### src/rtl/sipo_load_controller.sv
// Serial-in frame sequencer for a SIPO shift register: bit handshake in, word handshake out.
// Optional LOAD idle timeout is enabled with `define SIPO_CTRL_TIMEOUT_EN.
module sipo_load_controller #(
  parameter int SIZE    = 256,
  parameter int CNT_W   = $clog2(SIZE + 1),
  parameter int TIMEOUT = 1024
) (
  input  logic             clk,
  input  logic             reset,
  input  logic             start,
  input  logic             abort,
  input  logic             bit_valid,
  input  logic             bit_in,
  output logic             bit_ready,
  output logic             shift,
  output logic             s_out,
  output logic             word_valid,
  input  logic             word_ready,
  output logic             busy,
  output logic [CNT_W-1:0] bit_count,
  output logic             timeout_err
);

  typedef enum logic [1:0] {
    IDLE,
    LOAD,
    HOLD
  } state_t;

  localparam logic [CNT_W-1:0] LAST = CNT_W'(SIZE - 1);

  state_t           state_q, state_d;
  logic [CNT_W-1:0] cnt_q, cnt_d;
  logic             in_load;
  logic             xfer;
  logic             tmo_hit;

  assign in_load    = (state_q == LOAD);
  // abort suppresses acceptance so the in-flight bit never reaches the SIPO
  assign bit_ready  = in_load & ~abort;
  assign xfer       = bit_ready & bit_valid;
  assign shift      = xfer;
  assign s_out      = bit_in;
  assign word_valid = (state_q == HOLD);
  assign busy       = (state_q != IDLE);
  assign bit_count  = cnt_q;

`ifdef SIPO_CTRL_TIMEOUT_EN
  localparam int TW = $clog2(TIMEOUT + 1);

  logic [TW-1:0] tmo_q, tmo_d;

  assign tmo_hit     = in_load & ~abort & ~xfer
                     & (tmo_q == TW'(TIMEOUT - 1));
  assign timeout_err = tmo_hit;

  always_comb begin
    tmo_d = '0;
    if (in_load && !abort && !xfer && !tmo_hit)
      tmo_d = tmo_q + 1'b1;
  end

  always_ff @(posedge clk or posedge reset) begin
    if (reset) tmo_q <= '0;
    else       tmo_q <= tmo_d;
  end
`else
  assign tmo_hit     = 1'b0;
  assign timeout_err = 1'b0;
`endif

  always_comb begin
    state_d = state_q;
    cnt_d   = cnt_q;
    if (abort) begin
      state_d = IDLE;
      cnt_d   = '0;
    end else begin
      unique case (state_q)
        IDLE: begin
          if (start) begin
            state_d = LOAD;
            cnt_d   = '0;
          end
        end
        LOAD: begin
          if (xfer) begin
            cnt_d = cnt_q + 1'b1;
            if (cnt_q == LAST) state_d = HOLD;
          end else if (tmo_hit) begin
            state_d = IDLE;
            cnt_d   = '0;
          end
        end
        HOLD: begin
          if (word_ready) begin
            state_d = start ? LOAD : IDLE;
            cnt_d   = '0;
          end
        end
        default: begin
          state_d = IDLE;
          cnt_d   = '0;
        end
      endcase
    end
  end

  always_ff @(posedge clk or posedge reset) begin
    if (reset) begin
      state_q <= IDLE;
      cnt_q   <= '0;
    end else begin
      state_q <= state_d;
      cnt_q   <= cnt_d;
    end
  end

endmodule

### config.mk
export PLATFORM = asap7
export DESIGN_NAME = sipo_load_controller
export DESIGN_NICKNAME = d
export VERILOG_FILES = /design/src/rtl/sipo_load_controller.sv
export SDC_FILE = /design/constraint.sdc
export NUM_CORES = 1
export LEC_CHECK = 0
export ABC_AREA = 1
export ABC_CLOCK_PERIOD_IN_PS = 420
export BUFFER_PORTS_ARGS = -buffer_cell BUFx2_ASAP7_75t_R
export CAP_MARGIN = 40
export CORE_UTILIZATION = 55
export CORNER = WC
export CTS_CLUSTER_DIAMETER = 20
export DETAILED_ROUTE_END_ITERATION = 10
export PLACE_DENSITY_LB_ADDON = 0.1
export SLEW_MARGIN = 40
export SYNTH_ARGS = -nofsm -noshare
export SYNTH_HDL_FRONTEND = slang
export SYNTH_SLANG_ARGS = --single-unit
export TNS_END_PERCENT = 10
### constraint.sdc
# times in ps, capacitances in fF
create_clock -name clk -period 420 [get_ports clk]
set_input_delay 84 -clock clk [delete_from_list [all_inputs] [get_ports clk]]
set_output_delay 84 -clock clk [all_outputs]
set_load 2 [all_outputs]
==> impl_metrics.yaml, run 1 <==
status:
  status: "finished, final reports clean"
worst_setup_path:
  critPathRequiredTime_ps: 451
  crit_path_end_kind: "register"
  crit_family: "buffers and inverters"
  path_buf_inv: 3
  path_depth: 7
  worstPathArrival_ps: 422
  rr_worst_depth: 7
  cp_common_cell: "OAI21x1"
  cpMaxStageDelayCell: "DFFASRHQNx1"
  path_class: "register to register"
  slowest_delay_ps: 110
  path_cells: "BUFx2 -> INVx1 -> NOR3x1 -> OAI21x1 -> NAND2x2 -> BUFx6f -> OAI21x1"
  critical_path.max_fanout: 9
  start_kind: "register"
floorplan:
  initial_core_util_pct: 57.5
  die_w_um: 7.02
  die-area_um2: 49.3
  rows: 18
  die_h_um: 7.02
  coreArea_um2: 24.1
  pin_count: 22
power:
  power.density_nw_per_um2: 5020
  power.static_leakage_nw: 180
  peakVddDrop_v: 0.00306
sta:
  slew_headroom_pct: 54.5
  hold_viol: 0
  tns_ps: 0
  max_freq_mhz: 2560
  fin_crit_sh_pct: 93.0
  final_max_slew_viol_count: 0
  layout_min_cycle_time_ps: 391
  clock_skew_ps: 4.86
  setup_viol: 0
  tightestPinTransition_ps: 146
  rsz0062_at_grt: "false"
yosys:
  yosys.area_share.simple_pct: 32.1
  syn_inst: 108
  yosys_warnings: 1
  synth_seq_cells: 11
  syn_area_um2: 13.9
  avgSynthCellArea_um2: 0.129
  synth_xor_area_share_pct: 3.47
  synth_seq_area_share_pct: 30.0
  synth_compound_area_share_pct: 18.8
  yosys.area_share.adder_pct: 0
  yosysUniqueCellTypes: 22
  synth_comb_area_leader: "simple AND/OR/NAND/NOR gates"
routing:
  ant_nets: 0
  dr.first_iter.drc_count: 1
  drt_first_pass_iters: 4
  wirelength_um: 225
  wl_per_cell_um: 1.27
  routed_via_density: 5.16
  drc_errors: 0
  vias: 914
final_layout:
  final_nets: 149
  drive_gt1_share_pct: 34.8
  nFillCells: 146
  finish.utilization_pct: 68.9
  syn_to_final_growth_pct: 19.9
  mostFrequentLayoutCell: "BUFx2"
  multi_input_area_um2: 7.55
  layout_common_cells: "BUFx2 (26), INVx1 (18), OAI21x1 (12)"
  ff_latch_area_um2: 4.17
  num_antenna_cells: 0
grt:
  gr-total-overflow: 0
  grt_start_max_net_pins: 12
  grt_pass1_vias: 926
  grt_usage_pct: 6.32
  grt_first_pass_wirelength_um: 397
clock_network:
  cts.clk_slew.worst_paths_ps: 34
  cts_root_buffer: "BUFx2"
  clk_latency_ps: 60
  htree_levels: 1
  cts_sinks: 11
  cts_made_buffers: 3
  ctsLongestPathBuffers: 2
  cts_tree: "built"
placed_design:
  place_hpwl_um: 196
  gp_congestion: 0.481
  portBuffers: 18
min_path:
  holdCritPathClass: "primary input to async pin"
job:
  maxCapViolations: 0
## kinds of logic after synthesis
kind of cell,Yosys count
and+or+nand+nor,40
buffers and inverters,29
AOI/OAI and AO/OA,23
DFF,11
xor gates and xnor gates,3
other,2
## flip-flops by register name (all words and copies together) (netlist names)
signal and count:
state_q 2, bit_count 9
## per-stage QoR
| stage | power (mW) | cell area [um^2] | worst slack (ps) | std cells | hold slack, ps |
|---|---|---|---|---|---|
| finish | 0.0835 | 16.6 | 29.3 | 177 | 53.7 |
| global route | 0.0877 | 16.6 | 14.6 | 177 | 52.8 |
| CTS | 0.0852 | 16.7 | 0.495 | 178 | 54.1 |
| detailed placement | 0.0682 | 16.3 | 37.7 | 173 | 98.0 |
| global placement | 0.0675 | 16.3 | 44.7 | 173 | 96.2 |
| floorplan | 0.0641 | 14.3 | 56.8 | 118 | 91.6 |
## cell usage after synthesis (all sizes together)
| library cell | count | area share (%) |
|---|---|---|
| XNOR2 | 1 | 1.2 |
| AND4 | 1 | 0.74 |
| AND3 | 1 | 0.63 |
| OA21 | 1 | 0.74 |
| NAND3 | 3 | 3.5 |
| DFFASRHQN | 11 | 30 |
| OAI21 | 12 | 10 |
| TIELO | 1 | 0.32 |
| NOR3 | 2 | 2.3 |
| AND2 | 1 | 0.63 |
| AOI21 | 8 | 6.7 |
| TIEHI | 1 | 0.32 |
| INV | 24 | 8.2 |
| BUF | 5 | 6.7 |
| AO21 | 2 | 1.3 |
| XOR2 | 2 | 2.3 |
| NOR2 | 13 | 9.0 |
| NAND2 | 19 | 15 |
## what timing repair did
| item | 4_1_cts | 5_1_grt |
|---|---|---|
| hold buffers | 0 | 0 |
| setup buffers | 1 | 0 |
| setup endpoints to repair | 1 | 1 |
| resized for setup | 2 | 1 |
## path summary, 6_finish.rpt
path / startpoint / end / slack [ps]
setup reg to reg: state_q[0]$_DFFE_PP0P_ / bit_count[4]$_DFFE_PP0P_ / 29
min in group clk: bit_valid / bit_count[0]$_DFFE_PP0P_ / 81
max in group asynchronous: reset / bit_count[5]$_DFFE_PP0P_ / 331
hold reg to reg: bit_count[1]$_DFFE_PP0P_ / bit_count[1]$_DFFE_PP0P_ / 97
hold / removal: reset / bit_count[4]$_DFFE_PP0P_ / 54
setup / recovery: state_q[0]$_DFFE_PP0P_ / bit_count[4]$_DFFE_PP0P_ / 29
## report_power, final
part | internal, mW | leakage (nW) | switching (mW)
clock network | 0.00749 | 3.77 | 0.00808
logic | 0.0178 | 156 | 0.0271
registers | 0.0195 | 20.9 | 0.00342
## per-layer routing
| layer | part of all wire (%) | track usage (%) | vias up | wire (um) |
|---|---|---|---|---|
| M5 | 6.2 | 3.96 | 0 | 14 |
| M1 | - | - | 377 | - |
| M6 | 0 | 0 | 0 | 0 |
| M4 | 5.3 | 2.19 | 19 | 12 |
| M2 | 36 | 12.2 | 484 | 82 |
| M7 | 0 | 0 | - | 0 |
| M3 | 51 | 12.8 | 34 | 115 |
## final cells by class
class,count,area share (%)
repair buffers,24,11.4
flip-flops and latches,11,25.1
multi-input cells,66,45.4
well taps,36,6.31
clock buffers,4,1.75
inverters,24,6.92
tie cells,12,3.16
No activity file was read; power rests on OpenSTA's default activity.
==> inputs of run 2 (changes only) <==
- ABC_AREA: 1 -> 0
- CORE_UTILIZATION: 55 -> 51
- TNS_END_PERCENT: 10 -> not set
==> run 2 against run 1 <==
Net effect: sequential power decreased by 25%; total power down 41%; critical path depth decreased by 4; wire length down 24%; final area fell by 21%; combinational power down 63%; sequential cell count is the same; core utilization shrank 0.61 points; final cell count is 18% lower; clock-buffer cell count unchanged.
==> impl_metrics.yaml, run 2 <==
status:
  status: "finished, final reports clean"
final_layout:
  largest_reg_flops: 9
  syn_to_final_growth_pct: 26.7
  finish.utilization_pct: 68.3
  final_nets: 121
  nFillCells: 106
  num_antenna_cells: 0
  layout_common_cells: "BUFx2 (28), INVx1 (15), DFFASRHQNx1 (11), TIEHIx1 (11), AO21x1 (6)"
  mostFrequentLayoutCell: "BUFx2"
  drive_gt1_share_pct: 39.8
yosys:
  synthTopCellsByArea: "DFFASRHQNx1 (40%), INVx1 (6.4%), OA211x2 (5.7%), AO21x1 (5.1%), BUFx2 (5.0%)"
  ys_top_cells_by_count: "INVx1 (15), DFFASRHQNx1 (11), BUFx2 (7)"
  async_flop_share_pct: 100
  syn_area_um2: 10.3
  synthFlopType: "DFFASRHQNx1"
  yosysMostFrequentCell: "INVx1"
  yosysUniqueCellTypes: 23
  synth_top_area_share_pct: 40.5
  syn_inst: 83
  avgSynthCellArea_um2: 0.124
  synth_seq_area_share_pct: 40.5
  synth_top_area_cell: "DFFASRHQNx1"
  yosys_warnings: 1
  synth_seq_cells: 11
grt:
  grt_start_max_net_pins: 12
  gr-total-overflow: 0
  grt_first_pass_wirelength_um: 292
  grt_pass1_vias: 750
  grt_usage_pct: 5.43
min_path:
  holdCritPathClass: "primary input to async pin"
floorplan:
  initial_core_util_pct: 53.9
  die_w_um: 6.50
  die_h_um: 6.50
  coreArea_um2: 19.1
  rows: 16
  die-area_um2: 42.2
  pin_count: 22
power:
  power.static_leakage_nw: 146
  power.density_nw_per_um2: 3760
  peakVddDrop_v: 0.00150
worst_setup_path:
  start_kind: "register"
  crit_path_start: "state_q[1]$_DFFE_PP0P_"
  r2r-start: "state_q[1]$_DFFE_PP0P_"
  critPathRequiredTime_ps: 336
  critical_path.max_fanout: 7
  path_cells: "BUFx2 -> AND3x1 -> BUFx2"
  crit_family: "flip-flops"
  slowest_delay_ps: 109
  cp_common_cell: "BUFx2"
  path_class: "register to output port"
  crit_path_end_kind: "output port"
  path_buf_inv: 2
  cpMaxStageDelayCell: "DFFASRHQNx1"
  worstPathArrival_ps: 307
  rr_worst_depth: 5
  path_depth: 3
sta:
  tightestPinTransition_ps: 138
  slew_headroom_pct: 57.0
  hold_viol: 0
  final_max_slew_viol_count: 0
  rsz0062_at_grt: "false"
  fin_crit_sh_pct: 93.1
  layout_min_cycle_time_ps: 391
  setup_viol: 0
  max_freq_mhz: 2560
  clock_skew_ps: 4.78
  tns_ps: 0
clock_network:
  hold_buffers: 0
  ctsLongestPathBuffers: 2
  cts_setup_buffers: 0
  cts_sinks: 11
  cts.clk_slew.worst_paths_ps: 32
  cts_made_buffers: 3
  cts_tree: "built"
  htree_levels: 1
  cts_root_buffer: "BUFx2"
  clk_latency_ps: 59
  cts_resized: 0
placed_design:
  gp_congestion: 0.489
  place_hpwl_um: 141
  portBuffers: 18
routing:
  dr.first_iter.drc_count: 19
  vias: 758
  routed_via_density: 5.23
  wl_per_cell_um: 1.17
  wirelength_um: 170
  drc_errors: 0
  drt_first_pass_iters: 2
  ant_nets: 0
job:
  maxCapViolations: 0
## run 2: changes by cell type after synthesis, moves of 4 or more
cell and delta:
NAND2x1 -6, AOI21x1 -7, NOR2x1 -7, AO21x1 +4, AND3x1 +4, NAND2x2 -8
INVx2 -6, OA211x2 +5, AND2x2 +4, OAI21x1 -8, BUFx2 +5
## run 2: final cells by class
class | instances | area (um^2) | share of cell area [%]
Tie cell | 12 | 0.525 | 4.02
Clock buffer | 4 | 0.292 | 2.23
Inverter | 15 | 0.656 | 5.02
Multi-Input combinational cell | 47 | 4.74 | 36.3
Timing Repair Buffer | 24 | 1.75 | 13.4
Tap cell | 32 | 0.933 | 7.14
Sequential cell | 11 | 4.17 | 31.9
## run 2: kinds of logic (layout without fill, tap and decap cells)
group	count (synthesis)	after routing	share of synthesized area, %
AOI/OAI and AO/OA	21	21	22.6
xor gates and xnor gates	1	1	1.56
buffers and inverters	23	43	12.7
DFF	11	11	40.5
other	2	12	0.849
and+or+nand+nor	25	25	21.8
## run 2: path summary, 6_finish.rpt
kind	end	slack, ps
setup / recovery	shift	29
hold / removal	bit_count[0]$_DFFE_PP0P_	52
setup reg to reg	state_q[0]$_DFFE_PP0P_	31
hold reg to reg	bit_count[7]$_DFFE_PP0P_	118
max in group asynchronous	bit_count[7]$_DFFE_PP0P_	333
min in group clk	bit_count[0]$_DFFE_PP0P_	102
## run 2: power breakdown
part           leakage [nW]  internal, mW  switching, mW
Sequential             20.6        0.0160        0.00121
Clock                  3.77       0.00749        0.00778
Combinational           121       0.00743        0.00910
Total                   146        0.0309         0.0181
## run 2: per-layer routing
metal | wire, um | global-route usage, % | vias up
M7 | 0 | 0 | -
M6 | 0 | 0 | 0
M5 | 7 | 2.56 | 0
M4 | 17 | 1.90 | 17
M3 | 85 | 11.6 | 41
M2 | 60 | 10.4 | 388
M1 | - | - | 312
## run 2: through the flow
stage | hold WS [ps] | cells | worst slack [ps] | instance area [um^2] | total power [mW]
2_1_floorplan | 91.6 | 93 | 3.57 | 10.7 | 0.0321
6_report | 52.4 | 145 | 28.8 | 13.1 | 0.0492
4_1_cts | 55.7 | 145 | 29.5 | 13.1 | 0.0491
5_1_grt | 55.5 | 145 | 17.3 | 13.1 | 0.0509
3_5_place_dp | 119 | 141 | 34.1 | 12.8 | 0.0343
3_3_place_gp | 119 | 141 | 38.0 | 12.8 | 0.0343
==> inputs of run 3 (changes only) <==
- CORE_UTILIZATION: 51 -> 54
- CTS_BUF_LIST: not set -> BUFx8_ASAP7_75t_R
==> run 3 against run 2 <==
Net effect: die area down 3.8%; clock power up 82%; core utilization up 7.6 points; register-to-register slack about the same; total power up 26%.
==> impl_metrics.yaml, run 3 (synthesis results as in run 2) <==
worst_setup_path:
  worstPathArrival_ps: 306
  rr_worst_depth: 5
  start_kind: "register"
  r2r_slack_ps: 31
  crit_path_end_kind: "output port"
  reg2reg_to: "state_q[0]$_DFFE_PP0P_"
  path_class: "register to output port"
  critical_path.max_fanout: 7
  r2r-start: "state_q[1]$_DFFE_PP0P_"
  critPathRequiredTime_ps: 336
floorplan:
  pin_count: 22
  rows: 15
  initial_core_util_pct: 58.9
  coreArea_um2: 17.5
  die_h_um: 6.37
  die-area_um2: 40.6
  die_w_um: 6.37
sta:
  final_max_slew_viol_count: 0
  setup_viol: 0
  slew_headroom_pct: 54.5
  fin_crit_sh_pct: 92.8
  tightestPinTransition_ps: 146
  layout_min_cycle_time_ps: 390
  hold_viol: 0
  clock_skew_ps: 1.68
  rsz0062_at_grt: "false"
  setup_slack_ps: 30.0
  max_freq_mhz: 2560
  tns_ps: 0
routing:
  wl_m3_um: 99
  wl_per_cell_um: 1.34
  wl_m4_um: 18
  vias: 780
  m2_length_um: 62
  routed_via_density: 5.45
  wirelength_um: 191
  drt_first_pass_iters: 2
  ant_nets: 0
  dr.first_iter.drc_count: 7
  drc_errors: 0
clock_network:
  cts_tree: "built"
  clk_latency_ps: 60
  cts_sinks: 11
  cts_root_buffer: "BUFx8"
  cts.clk_slew.worst_paths_ps: 17
  ctsLongestPathBuffers: 2
  cts_made_buffers: 3
  hold_buffers: 0
  htree_levels: 1
  cts_resized: 0
  cts_setup_buffers: 0
job:
  maxCapViolations: 0
placed_design:
  place_ws_ps: 32.3
  portBuffers: 18
  gp_congestion: 0.500
  place_hpwl_um: 156
grt:
  gr-total-overflow: 0
  grt_use_m2_pct: 11.8
  grt_start_max_net_pins: 12
  grt_use_m4_pct: 2.86
  grt_first_pass_wirelength_um: 323
  top_usage_layer: "M3"
  grt_usage_pct: 6.18
  grt_use_m3_pct: 12.7
  grt_pass1_vias: 750
final_layout:
  num_antenna_cells: 0
  final_nets: 121
  mostFrequentLayoutCell: "BUFx2"
  drive_gt1_share_pct: 38.9
  syn_to_final_growth_pct: 28.9
  largest_reg_flops: 9
  layout_common_cells: "BUFx2 (24), INVx1 (16), DFFASRHQNx1 (11), TIEHIx1 (11), AO21x1 (6)"
power:
  power.density_nw_per_um2: 4680
  peakVddDrop_v: 0.00196
  power.static_leakage_nw: 152
status:
  status: "finished, final reports clean"
min_path:
  holdCritPathClass: "primary input to async pin"
-- run 3: cell count changes in the layout (fill, tap and decap cells not counted) --
cell,delta
INVx1,+1
BUFx2,-4
BUFx8,+3
-- run 3: report_power, final --
part,internal (mW),switching (mW)
sequential,0.0161,0.00131
combinational,0.00744,0.00935
clock,0.0193,0.00851
-- run 3: layer usage --
layer  part of all wire [%]  vias up
M3                       52       40
M2                       32      412
M1                        -      312
M7                        0        -
M4                      9.4       16
M5                      5.2        0
M6                        0        0
-- run 3: worst max-delay path, stage by stage, from the launching register on --
cell and delay, ps:
DFFASRHQNx1 105, BUFx2 59, AND3x1 47, BUFx2 35
-- run 3: final cells by class --
class	count	area [um^2]
clock buffer	3	0.525
clock inverter	1	0.0437
fill	108	4.21
inverter	15	0.656
multi-input combinational	47	4.74
sequential	11	4.17
tap	30	0.875
tie	12	0.525
timing repair buffer	24	1.75
-- run 3: stage by stage --
| stage | instances | utilization (%) | hold slack, ps | total power, mW | instance area, um^2 |
|---|---|---|---|---|---|
| floorplan | 93 | - | 91.6 | 0.0321 | 10.7 |
| global placement | 139 | 72.7 | 119 | 0.0343 | 12.7 |
| detailed placement | 139 | 72.7 | 117 | 0.0346 | 12.7 |
| CTS | 143 | 75.9 | 61.6 | 0.0621 | 13.3 |
| global route | 143 | 75.9 | 63.1 | 0.0644 | 13.3 |
| finish | 143 | 75.9 | 61.3 | 0.0621 | 13.3 |
-- run 3: worst max-delay path by stage --
| stage | from | endpoint | slack (ps) | depth (start not counted) |
|---|---|---|---|---|
| 3_3_place_gp | state_q[1]$_DFFE_PP0P_ | state_q[0]$_DFFE_PP0P_ | 39 | 5 |
| 2_1_floorplan | bit_count[0]$_DFFE_PP0P_ | state_q[0]$_DFFE_PP0P_ | 4 | 6 |
| 5_1_grt | state_q[1]$_DFFE_PP0P_ | shift | 21 | 3 |
| 3_5_place_dp | state_q[1]$_DFFE_PP0P_ | state_q[0]$_DFFE_PP0P_ | 32 | 5 |
| 6_report | state_q[1]$_DFFE_PP0P_ | shift | 30 | 3 |
| 4_1_cts | state_q[1]$_DFFE_PP0P_ | shift | 31 | 3 |
